===== src/rtl/sb_param_pkg.sv =====
`default_nettype none
// ============================================================================
// Module      : sb_param_pkg
// Description : Derived sizing helpers shared by the switch-block track logic.
// Revision    : 1.0 - initial release
// ============================================================================
package sb_param_pkg;

    function automatic int clog2(input int value);
        int r;
        r = 0;
        for (int i = 0; i < 31; i++) begin
            if ((1 << i) < value) begin
                r = i + 1;
            end
        end
        return r;
    endfunction

    function automatic int calc_mux_in(input int num_pins);
        return 2 + num_pins;
    endfunction

    function automatic int calc_sel_w(input int num_pins);
        return clog2(calc_mux_in(num_pins));
    endfunction

    function automatic int calc_field_w(input int num_pins);
        return calc_sel_w(num_pins) + 1;
    endfunction

    function automatic int calc_cfg_len(input int chan_width, input int num_pins);
        return 2 * chan_width * calc_field_w(num_pins);
    endfunction

endpackage
`default_nettype wire


===== src/rtl/sb_track_mux.sv =====
`default_nettype none
// ============================================================================
// Module      : sb_track_mux
// Description : One output track: input select, out-of-range zeroing, optional
//               output flop chosen by the mode bit.
// Revision    : 1.0 - initial release
// ============================================================================
module sb_track_mux #(
    parameter int MUX_IN = 3,
    parameter int SEL_W  = 2
) (
    input  logic              prog_clk,
    input  logic              prog_rst_n,
    input  logic              enable,
    input  logic [SEL_W-1:0]  sel,
    input  logic              mode,
    input  logic [MUX_IN-1:0] mux_in,
    output logic              track_out
);

    logic w_mux;
    logic r_track;

    // Selects with no matching input fall through to the zero default.
    always_comb begin
        w_mux = 1'b0;
        for (int j = 0; j < MUX_IN; j++) begin
            if (enable && (sel == SEL_W'(j))) begin
                w_mux = mux_in[j];
            end
        end
    end

    always_ff @(posedge prog_clk or negedge prog_rst_n) begin
        if (!prog_rst_n) begin
            r_track <= 1'b0;
        end else begin
            r_track <= w_mux;
        end
    end

    assign track_out = mode ? r_track : w_mux;

endmodule
`default_nettype wire


===== src/rtl/sb_param_track.sv =====
`default_nettype none
// ============================================================================
// Module      : sb_param_track
// Description : Serially configured switch-block track routing with per-track
//               combinational or registered output mode.
// Revision    : 1.0 - initial release
// ============================================================================
module sb_param_track
    import sb_param_pkg::*;
#(
    parameter int CHAN_WIDTH = 3,
    parameter int NUM_PINS   = 1
) (
    input  logic                  prog_clk,
    input  logic                  prog_rst_n,
    input  logic                  ccff_head,
    input  logic                  ccff_en,
    input  logic [CHAN_WIDTH-1:0] chanx_right_in,
    input  logic [CHAN_WIDTH-1:0] chany_bottom_in,
    input  logic [NUM_PINS-1:0]   grid_pin_in,
    output logic [CHAN_WIDTH-1:0] chanx_right_out,
    output logic [CHAN_WIDTH-1:0] chany_bottom_out,
    output logic                  ccff_tail,
    output logic                  cfg_done
);

    localparam int c_mux_in  = calc_mux_in(NUM_PINS);
    localparam int c_sel_w   = calc_sel_w(NUM_PINS);
    localparam int c_field_w = calc_field_w(NUM_PINS);
    localparam int c_cfg_len = calc_cfg_len(CHAN_WIDTH, NUM_PINS);
    localparam int c_cnt_w   = clog2(c_cfg_len);

    logic [c_cfg_len-1:0] r_chain;
    logic [c_cfg_len-1:0] r_active;
    logic [c_cnt_w-1:0]   r_count;
    logic                 r_cfg_done;
    logic                 r_loaded;
    logic [c_cfg_len-1:0] w_chain_next;

    assign w_chain_next = {r_chain[c_cfg_len-2:0], ccff_head};

    // The completing shift commits the post-shift chain in the same edge.
    always_ff @(posedge prog_clk or negedge prog_rst_n) begin
        if (!prog_rst_n) begin
            r_chain    <= '0;
            r_active   <= '0;
            r_count    <= '0;
            r_cfg_done <= 1'b0;
            r_loaded   <= 1'b0;
        end else if (ccff_en) begin
            r_chain <= w_chain_next;
            if (r_count == c_cnt_w'(c_cfg_len - 1)) begin
                r_active   <= w_chain_next;
                r_count    <= '0;
                r_cfg_done <= 1'b1;
                r_loaded   <= 1'b1;
            end else begin
                r_count    <= r_count + c_cnt_w'(1);
                r_cfg_done <= 1'b0;
            end
        end
    end

    assign ccff_tail = r_chain[c_cfg_len-1];
    assign cfg_done  = r_cfg_done;

    for (genvar i = 0; i < CHAN_WIDTH; i++) begin : g_chanx
        sb_track_mux #(
            .MUX_IN (c_mux_in),
            .SEL_W  (c_sel_w)
        ) u_mux (
            .prog_clk   (prog_clk),
            .prog_rst_n (prog_rst_n),
            .enable     (r_loaded),
            .sel        (r_active[i*c_field_w +: c_sel_w]),
            .mode       (r_active[i*c_field_w + c_sel_w]),
            .mux_in     ({grid_pin_in, chany_bottom_in[(i+1) % CHAN_WIDTH], chany_bottom_in[i]}),
            .track_out  (chanx_right_out[i])
        );
    end

    for (genvar i = 0; i < CHAN_WIDTH; i++) begin : g_chany
        sb_track_mux #(
            .MUX_IN (c_mux_in),
            .SEL_W  (c_sel_w)
        ) u_mux (
            .prog_clk   (prog_clk),
            .prog_rst_n (prog_rst_n),
            .enable     (r_loaded),
            .sel        (r_active[(CHAN_WIDTH+i)*c_field_w +: c_sel_w]),
            .mode       (r_active[(CHAN_WIDTH+i)*c_field_w + c_sel_w]),
            .mux_in     ({grid_pin_in, chanx_right_in[(i+1) % CHAN_WIDTH], chanx_right_in[i]}),
            .track_out  (chany_bottom_out[i])
        );
    end

endmodule
`default_nettype wire

===== config.mk =====
export PLATFORM = ihp-sg13g2
export DESIGN_NAME = sb_param_track
export DESIGN_NICKNAME = d
export VERILOG_FILES = /design/src/rtl/sb_param_pkg.sv /design/src/rtl/sb_track_mux.sv /design/src/rtl/sb_param_track.sv
export SDC_FILE = /design/constraint.sdc
export NUM_CORES = 1
export LEC_CHECK = 0
export ABC_CLOCK_PERIOD_IN_PS = 1150
export BUFFER_PORTS_ARGS = -buffer_cell sg13g2_buf_4
export CAP_MARGIN = 5
export CORE_MARGIN = 20
export CORE_UTILIZATION = 58
export DETAILED_ROUTE_END_ITERATION = 8
export PLACE_DENSITY = 0.81
export SLEW_MARGIN = 20
export SYNTH_ARGS = -nofsm -noshare
export SYNTH_HDL_FRONTEND = slang
export SYNTH_SLANG_ARGS = --single-unit
export TNS_END_PERCENT = 20

===== constraint.sdc =====
create_clock -name prog_clk -period 1.15 [get_ports prog_clk]
set_clock_uncertainty 0.05 [all_clocks]
set_input_delay 0.23 -clock prog_clk [delete_from_list [all_inputs] [get_ports prog_clk]]
set_output_delay 0.23 -clock prog_clk [all_outputs]
set_load 0.02 [all_outputs]

# Word-level counts from Yosys, hierarchy flattened
# Index checks and enable logic that the tools add are counted.
# Widths: inputs -> output; s select.
[word_totals] ff_bits=49 in_bits=11 out_inout_bits=8 wordCells=76
[classes] addsub=1 n_eq_ne=13 mux=26 n_reduce_logical=25
[ops] op="$mux 1" n=25
[ops] op="$logic_and 1x1->1" n=18
[ops] op="$eq 2x1->1 const B" n=6
[ops] op="$eq 2x2->1 const B" n=6
[ops] op="$logic_not 2->1" n=6
[ops] op="$add 5x1->5 const B" n=1
[ops] op="$eq 5x5->1 const B" n=1
[ops] op="$mux 5" n=1
[ops] op="$reduce_and 2->1" n=1

# Logic depth before layout (Yosys ltp)
# Gate-level depths: netlist of run 1.
[logic_depth] depth_word=6 depth_mapped=6 mapped_depth_nobuf=3

# Hierarchy
# From an unflattened synthesis of run 1, not the netlist that was laid out.
[hier_totals] hier_cells=156 area_unflattened_um2=3857.2
[modules_own_cells] module="sb_param_track" n_inst=1 cells_each=102 area_per_inst_um2=3095.4 seq_area_each_um2=2106.5
[modules_own_cells] module="sb_track_mux" n_inst=6 cells_each=9 area_per_inst_um2=127.0 seq_area_each_um2=49.0

# Worst setup path before layout of run 1
# OpenSTA, ideal clock, no wires.
[synth_path] path_kind="input port to flip-flop" start="in ccff_en" end="reg r_active[10]" t_arrival_ns=0.828 required_time_ns=0.982 slack_ns=0.154 path_stages=6 path_buffers=3 path_cell_list="buf_8 -> nand2_2 -> or4_1 -> buf_4 -> buf_8 -> mux2_1"
[synth_via] elab_chain_cells=1
[synth_rtl] element="start, declared" line_no="sb_param_track.sv:17" text="input logic ccff_en,"
[synth_rtl] element="$reduce_and 2->1 (no source line)"
[synth_rtl] element="end signal, assigned" line_no="sb_param_track.sv:53" text="r_active <= w_chain_next;"
[synth_rtl] element="end, declared" line_no="sb_param_track.sv:34" text="logic [c_cfg_len-1:0] r_active;"
# No other way between the ends.
# A chain may end at the register's enable or synchronous reset.

# Worst setup path in the final report of run 1
[layout_path] start="reg r_active[1]" end="out chanx_right_out[0]"
[layout_via] elab_chain_cells=6
[layout_rtl] element="$logic_not 2->1" line_no="sb_track_mux.sv:28" text="if (enable && (sel == SEL_W'(j))) begin"
[layout_rtl] element="$logic_and 1x1->1" line_no="sb_track_mux.sv:28"
[layout_rtl] element="$mux 1 (2 in a row)" line_no="sb_track_mux.sv:28"
[layout_rtl] element="$mux 1 (*)" line_no="sb_track_mux.sv:28"
[layout_rtl] element="$mux 1 (*)" line_no="sb_track_mux.sv:42" text="assign track_out = mode ? r_track : w_mux;"
[layout_rtl] element="end, declared" line_no="sb_param_track.sv:21" text="output logic [CHAN_WIDTH-1:0] chanx_right_out,"
# Mark *: on every way between the ends. The rest lies on a longest branch, timed or not.

==> results of run 1 <==
-- placed cells by master (no fill, tap or decap), drive strengths merged --
cell,count
dfrbpq,49
xor2,1
o21ai,8
inv,16
xnor2,3
buf,56
a221oi,1
nand2b,7
or2,1
or4,1
a22oi,6
nand3,1
mux2,42
nor2,2
nor2b,12
nand2,7
nand4,1
and2,1
and4,1
-- worst max-delay path: cells and delay by family, from the launching register on --
family | cells | cell delay, ns
flops | 1 | 0.20
buf+inv | 2 | 0.20
compound gates | 2 | 0.19
mux | 1 | 0.16
-- report_power, final --
group	internal [mW]	switching (mW)	total (mW)
clock	0.307	0.369	0.676
sequential	3.08	0.275	3.35
combinational	0.557	0.319	0.876
total	3.94	0.964	4.90
-- path summary, 6_finish.rpt --
path,startpoint,end,slack [ns],cells after the start
worst min register to register,r_count[3],r_count[3],0.25,1
max in group asynchronous,prog_rst_n,r_chain[2],0.54,3
worst max-delay path,r_active[1],chanx_right_out[0],-0.11,5
min in group asynchronous,prog_rst_n,r_chain[11],0.16,1
worst min-delay path,ccff_head,r_active[0],0.14,2
worst max register to register,r_active[1],g_chanx[0].u_mux.r_track,-0.02,10
-- kinds of logic (layout without fill, tap and decap cells) --
group	after synthesis	count (layout)
AO/OA/AOI/OAI	15	15
XOR/XNOR	4	4
buffers and inverters	22	72
flip-flops	49	49
multiplexers	42	42
AND/OR/NAND/NOR	34	34
-- metal layers --
layer	vias up	share of wire, %	GRT usage, %
Metal4	0	1.1	0
Metal2	601	54	13.6
Metal5	-	0	0
Metal1	695	-	-
Metal3	15	45	8.77
-- per-stage QoR --
stage	cell area [sq um]	hold slack (ns)	cells	power, mW
after CTS	4390	0.136	215	4.90
final	4410	0.145	216	4.90
after global routing	4410	0.128	216	5.11
after detailed placement	4130	0.240	189	4.15
after floorplan	3880	0.218	166	3.87
after global placement	4130	0.235	189	4.09
-- registers in the layout, indices dropped and copies added, names as in the netlist --
| signal | flops |
|---|---|
| cfg_done | 1 |
| g_chanx.u_mux.r_track | 3 |
| r_active | 18 |
| r_chain | 18 |
| r_count | 5 |
| g_chany.u_mux.r_track | 3 |
| r_loaded | 1 |
-- cell type report --
class | count | area [sq um]
repair buffers | 47 | 490
clock buffers | 9 | 131
flip-flops and latches | 49 | 2410
clock inverters | 7 | 38.1
multi-input cells | 95 | 1280
fillers | 256 | 1760
inverters | 9 | 49.0
-- what timing repair did --
| item | in CTS | in global routing |
|---|---|---|
| resized for setup | 9 | 3 |
| setup buffers | 10 | 2 |
| pin swaps | 12 | 1 |
| endpoints found under the setup margin | 6 | 7 |
==> flow_summary.ini, run 1 <==
[placed_design]
place_ws_ns = 0.0361
globalplace.congestion = 0.476
numPortBuffers = 18
dpl.hpwl_mm = 3.99

[sta]
tightest_slew_ns = 0.221
finalHoldViolCount = 0
timing.fmax_mhz = 795
setup_viol = 5
finalSetupTns_ns = -0.163
period_share_pct = 109
drv_slew = 0
worst_slack_ns = -0.108
maxSlewHeadroom_pct = 91.2
min_period_ns = 1.26
drv_fanout = 0
rsz0062_at_grt = yes

[synth]
synth.avg_cell_area_sq_um = 23.4
ys_types = 22
synth-compound-area-share_pct = 3.92
synthTopCellsByCount = 49 x dfrbpq_1, 42 x mux2_1, 12 x nor2b_1
synth_seq_cells = 49
yosys-mux-area-fraction_pct = 19.6
yosys-top-cells-area = dfrbpq_1 62%, mux2_1 20%, nor2b_1 2.8%, o21ai_1 1.9%, buf_8 1.8%
syn-num-nets = 177
yosys_warnings = 1
synth_area_sq_um = 3880
netlist_instances = 166
synth-xor-area-share_pct = 1.50
synthFlopType = dfrbpq_1
synth.most_common_cell = dfrbpq_1
yosysSeqAreaShare_pct = 61.9
yosys.area_share.simple_pct = 7.95
synth_comb_area_leader = multiplexers
synth_largest_area_cell = dfrbpq_1
yosys.area.top_type_share_pct = 61.9

[drt]
routed_wl_mm = 5.32
drt-initial-drc-count = 55
wl_metal4_microns = 61
antenna_left = 0
vias = 1311
wl_per_cell_microns = 24.6
drt-metal2-wl_mm = 2.86
first_pass_iters = 4
vias_per_cell = 6.07
drc = 0
wl_metal3_mm = 2.40

[worst_setup_path]
criticalPathCategory = flip-flop to output pin
startpoint_type = flip-flop
worstPathCellList = mux2_1 -> a22oi_1 -> buf_1 -> o21ai_1 -> buf_4
worst_ep_required_time_ns = 0.87
slowest_delay_ns = 0.20
cp.arrival_ns = 0.98
critPathMaxFanout = 2
cpMaxStageDelayCell = dfrbpq_2
critPathCaptureType = output pin

[floorplanning]
die_w_microns = 122
start_util_pct = 62.9
fp-row-count = 20
die-height_microns = 122
core_sq_um = 6170
ios = 19
die-area_sq_um = 14800
taps = 0

[clocking]
root_buffer = buf_4
insertion_delay_ns = 0.23
cts_hold_buffers = 0
path_clk_slew_ns = 0.05
cts_tree = built
htree_levels = 3
cts.path.max_buffers = 2
cts_inserted_buffers = 9
cts_num_sinks = 49

[cells_and_area]
n_antenna_cell = 0
finalCoreUtilization_pct = 71.4
drive_gt1_share_pct = 20.4
syn2layout_area_growth_pct = 13.6
layout.nets = 222

[power]
power_density_nw_per_um2 = 1110
irDropWorstVdd_v = 0.00742
leakagePower_nw = 142

[global_route]
grt_antenna_before_repair = 0
grt_pass1_wl_mm = 8.78
overflow = 0
grt_pass1_vias = 1441
track_usage_pct = 5.45
grt_max_degree = 9

[outcome]
violations = negative setup slack
outcome = finished, violations left

[job]
maxCapViolCount = 0

[min_path]
hold_class = input pin to flip-flop
(Power assumes the default switching activity.)
==> run 2, diff against run 1 <==
- ABC_CLOCK_PERIOD_IN_PS: 1150 -> 1400
- clock period: 1.15 -> 1.4 ns (I/O delays scaled with it)
==> run 2 against run 1 <==
  * The run now ends clean
  * Final cell count fell by 6.9%
  * Non-clock buffer count is 15 lower
  * Wire length shrank 0.58%
  * Clock power shrank 19%
  * Critical path type unchanged
  * Final area shrank 2.9%
  * Combinational power shrank 28%
  * Sequential power decreased by 18%
  * Critical path depth shrank 1
==> flow_summary.ini, run 2 (synthesized netlist as in run 1, its figures left out) <==
[outcome]
outcome = finished, final reports clean

[sta]
fin_hold_ws_ns = 0.194
period_share_pct = 90.4
min_period_ns = 1.27
tightest_slew_ns = 0.234
finalSetupTns_ns = 0
drv_slew = 0
timing.fmax_mhz = 790
finalHoldViolCount = 0
rsz0062_at_grt = no
setup_viol = 0
drv_fanout = 0
maxSlewHeadroom_pct = 90.7

[worst_setup_path]
critPathBufInv = 1
critical_path_depth = 4
cpMaxStageDelayCell = dfrbpq_1
ff2ff_path_depth = 4
r2r_end = r_active[11]
startpoint_type = flip-flop
slowest_delay_ns = 0.22
critPathCaptureType = output pin
cp.arrival_ns = 0.94
worstPathCellList = mux2_1 -> a22oi_1 -> o21ai_1 -> buf_4
criticalPathCategory = flip-flop to output pin
crit_path_start = r_active[1]
rrSetupSlack_ns = 0.28
reg2reg_from = r_count[0]
cp_top_family = flip-flops
critPathMaxFanout = 3
cp-endpoint = chanx_right_out[0]
worst_ep_required_time_ns = 1.07

[drt]
drt-initial-drc-count = 47
drc = 0
wl_per_cell_microns = 26.3
first_pass_iters = 4
routed_wl_mm = 5.29
antenna_left = 0
vias = 1210
vias_per_cell = 6.02

[floorplanning]
ios = 19
die-height_microns = 122
fp-row-count = 20
core_sq_um = 6170
start_util_pct = 62.9
die_w_microns = 122
taps = 0
die-area_sq_um = 14800

[cells_and_area]
final_common_cell = dfrbpq_1
fillers = 265
syn2layout_area_growth_pct = 10.2
reg_top3 = r_active: 18 flops, r_chain: 18 flops, r_count: 5 flops
multi_input_area_sq_um = 1280
layout.cells.non_filler = 201
drive_gt1_share_pct = 15.4
layout_common_cells = 49 x dfrbpq_1, 42 x mux2_1, 29 x buf_4
n_antenna_cell = 0
layout.nets = 207
seqCellArea_sq_um = 2400
fin_area_sq_um = 4280

[power]
irDropWorstVdd_v = 0.00661
power_density_nw_per_um2 = 920
p_total_mw = 3.93
leakagePower_nw = 148

[placed_design]
place_area_sq_um = 4110
globalplace.congestion = 0.480
dpl.hpwl_mm = 4.11
place_inst = 185
numPortBuffers = 18

[clocking]
cts_tree = built
cts_setup_buffers = 0
cts_hold_buffers = 0
path_clk_slew_ns = 0.05
htree_levels = 3
cts.path.max_buffers = 2
cts_inserted_buffers = 9
cts_num_sinks = 49
insertion_delay_ns = 0.23
post_cts_resized = 0
root_buffer = buf_4

[min_path]
hold_class = input pin to flip-flop
worstHoldStart = ccff_head

[global_route]
grt_antenna_before_repair = 0
grt_pass1_vias = 1302
use_metal4_pct = 0
overflow = 0
use_metal2_pct = 14.4
top_usage_layer = Metal2
track_usage_pct = 5.40
grt_pass1_wl_mm = 8.54
grt_max_degree = 9
grtUsagemetal3_pct = 7.97

[job]
maxCapViolCount = 0
[run 2: per-stage QoR]
step	utilization, %	worst slack, ns
6_report	69.4	0.134
5_1_grt	69.4	0.0583
4_1_cts	69.4	0.116
3_5_place_dp	66.6	0.176
3_3_place_gp	66.6	0.234
2_1_floorplan	-	0.354
[run 2: worst register-to-register path, delay by kind of cell, from the launching register on]
| family | cells | stage delay [ns] |
|---|---|---|
| mux | 1 | 0.15 |
| buf+inv | 1 | 0.15 |
| simple gates | 2 | 0.42 |
| flops | 1 | 0.24 |
[run 2: cell type report]
cell class / instances / area share (%)
timing repair buffer: 32 / 8.86
clock inverter: 7 / 0.891
multi-input combinational: 95 / 29.9
clock buffer: 9 / 3.05
inverter: 9 / 1.15
sequential: 49 / 56.1
[run 2: routing by layer]
layer	up-vias	part of all wire [%]	routed length (microns)
Metal4	0	1.2	65
Metal3	18	42	2210
Metal2	525	57	3020
Metal1	667	-	-
Metal5	-	0	0
[run 2: worst min-delay path by stage]
stage,endpoint,slack (ns),cells past startpoint
global route,r_chain[12],0.19,1
floorplan,r_count[3],0.22,1
CTS,r_chain[0],0.19,2
global placement,r_count[3],0.23,1
detailed placement,r_count[3],0.25,1
finish,r_chain[0],0.19,2
[run 2: report_power, final]
group / switching (mW) / internal (mW) / total (mW)
Sequential: 0.243 / 2.52 / 2.76
Combinational: 0.230 / 0.397 / 0.628
Clock: 0.296 / 0.252 / 0.548
==> run 3, diff against run 2 <==
- CORE_ASPECT_RATIO: default -> 0.8
==> run 3 against run 2 <==
  * Combinational power about the same
  * Via count increased by 2.5%
  * Sequential share of layout area increased by 0.14 points
  * Flip-flop and latch count unchanged
  * Count of clock-buffer cells in the layout unchanged
  * Global-route usage about the same
  * Register-to-register slack about the same
  * Wire length increased by 3.1%
  * Final cell count unchanged
  * Maximum frequency decreased by 2.5%
==> flow_summary.ini, run 3 (synthesized netlist as in run 1, its figures left out) <==
[floorplanning]
taps = 0
fp-row-count = 18
die_w_microns = 131
die-area_sq_um = 14900
core_sq_um = 6210
ios = 19
die-height_microns = 113
start_util_pct = 62.5

[job]
maxCapViolCount = 0

[worst_setup_path]
crit_path_start = r_active[10]
cpMaxStageDelayCell = dfrbpq_1
critPathMaxFanout = 3
critPathBufInv = 1
reg2reg_from = r_count[0]
critPathCaptureType = output pin
r2r_end = r_active[16]
criticalPathCategory = flip-flop to output pin
worst_ep_required_time_ns = 1.07
worstPathCellList = mux2_1 -> a22oi_1 -> o21ai_1 -> buf_4
cp_top_family = compound AO/OA/AOI/OAI gates
slowest_delay_ns = 0.22
ff2ff_path_depth = 4
rrSetupSlack_ns = 0.27
cp.arrival_ns = 0.97
cp-endpoint = chany_bottom_out[0]
startpoint_type = flip-flop
critical_path_depth = 4

[power]
leakagePower_nw = 150
p_clk_share_pct = 13.9
combPwrFrac_pct = 15.9
switching_share_pct = 19.6
internal_power_mw = 3.17
irDropWorstVdd_v = 0.00878
seqPwrFrac_pct = 70.1
switching_power_mw = 0.772
power_density_nw_per_um2 = 923

[cells_and_area]
layout_common_cells = 49 x dfrbpq_1, 42 x mux2_1, 27 x buf_4
layout.cells.non_filler = 201
fillers = 271
reg_top3 = r_active: 18 flops, r_chain: 18 flops, r_count: 5 flops
layout.nets = 207
drive_gt1_share_pct = 15.4
syn2layout_area_growth_pct = 9.96
n_antenna_cell = 0
final_common_cell = dfrbpq_1
fin_area_sq_um = 4270

[drt]
wl_per_cell_microns = 27.1
wl_metal4_microns = 142
drc = 0
antenna_left = 0
vias = 1240
wl_metal3_mm = 2.29
first_pass_iters = 4
top_layer = Metal4
drt-metal2-wl_mm = 3.02
vias_per_cell = 6.17
drt-initial-drc-count = 45
routed_wl_mm = 5.45

[sta]
setup_viol = 0
period_share_pct = 92.7
finalHoldViolCount = 0
drv_slew = 0
min_period_ns = 1.30
worst_slack_ns = 0.102
finalSetupTns_ns = 0
tightest_slew_ns = 0.224
timing.fmax_mhz = 770
maxSlewHeadroom_pct = 91.1
drv_fanout = 0
rsz0062_at_grt = no

[clocking]
cts_setup_buffers = 0
cts_hold_buffers = 0
insertion_delay_ns = 0.23
cts_inserted_buffers = 9
cts_num_sinks = 49
cts_tree = built
root_buffer = buf_4
path_clk_slew_ns = 0.05
htree_levels = 3
cts.path.max_buffers = 2

[placed_design]
globalplace.congestion = 0.481
place_inst = 185
place_area_sq_um = 4100
numPortBuffers = 18
dpl.hpwl_mm = 4.26
place_ws_ns = 0.157

[global_route]
grt_pass1_vias = 1310
overflow = 0
track_usage_pct = 5.43
grt_antenna_before_repair = 0
grt_pass1_wl_mm = 8.64
grt_max_degree = 9

[outcome]
outcome = finished, final reports clean

[min_path]
hold_class = input pin to flip-flop
==> run 3: cell types whose count changed in the layout (fill, tap and decap cells not counted) <==
cell and delta:
buf_2 +2, buf_4 -2
==> run 3: power groups by stage <==
| stage | Sequential (mW) | Clock (mW) | Combinational (mW) |
|---|---|---|---|
| after floorplan | 2.70 | 0 | 0.476 |
| after global placement | 2.76 | 0 | 0.590 |
| after detailed placement | 2.80 | 0 | 0.625 |
| after CTS | 2.77 | 0.566 | 0.627 |
| after global routing | 2.81 | 0.617 | 0.679 |
| final | 2.76 | 0.549 | 0.628 |
==> run 3: repair_timing <==
action / 4_1_cts / 5_1_grt
endpoints found under the hold margin: 0 / 0
resized for setup: 0 / 1
endpoints found under the setup margin: 0 / 1
==> run 3: per-layer routing <==
metal / track usage (%) / vias to the layer above
Metal1: - / 664
Metal2: 14.7 / 549
Metal3: 8.06 / 27
Metal4: 0 / 0
Metal5: 0 / -
==> run 3: how the worst min path moves through the flow <==
stage | startpoint | end | slack [ns] | cells past startpoint
after floorplan | r_count[3] | r_count[3] | 0.22 | 1
after global placement | r_count[3] | r_count[3] | 0.23 | 1
after detailed placement | cfg_done | cfg_done | 0.24 | 2
after CTS | ccff_en | r_count[0] | 0.16 | 2
after global routing | ccff_en | r_count[0] | 0.15 | 2
final | ccff_en | r_count[0] | 0.17 | 2
==> run 3: worst reg2reg max path: cells and delay by family (launching register included) <==
family	cells	stage delay, ns
buffers and inverters	1	0.18
multiplexers	1	0.17
AND/OR/NAND/NOR	2	0.38
flip-flops	1	0.25
==> run 3: cell type report <==
type | count | area, sq um | area share, %
multi-input combinational | 95 | 1280 | 30.0
clock buffer | 9 | 131 | 3.06
timing repair buffer | 32 | 368 | 8.63
inverter | 9 | 49.0 | 1.15
sequential | 49 | 2400 | 56.2
clock inverter | 7 | 38.1 | 0.893
==> run 3: metrics by stage <==
| step | hold slack [ns] | power [mW] | util [%] |
|---|---|---|---|
| after floorplan | 0.218 | 3.18 | - |
| after global placement | 0.235 | 3.35 | 66.0 |
| after detailed placement | 0.240 | 3.42 | 66.0 |
| after CTS | 0.158 | 3.96 | 68.7 |
| after global routing | 0.149 | 4.10 | 68.8 |
| final | 0.165 | 3.94 | 68.8 |
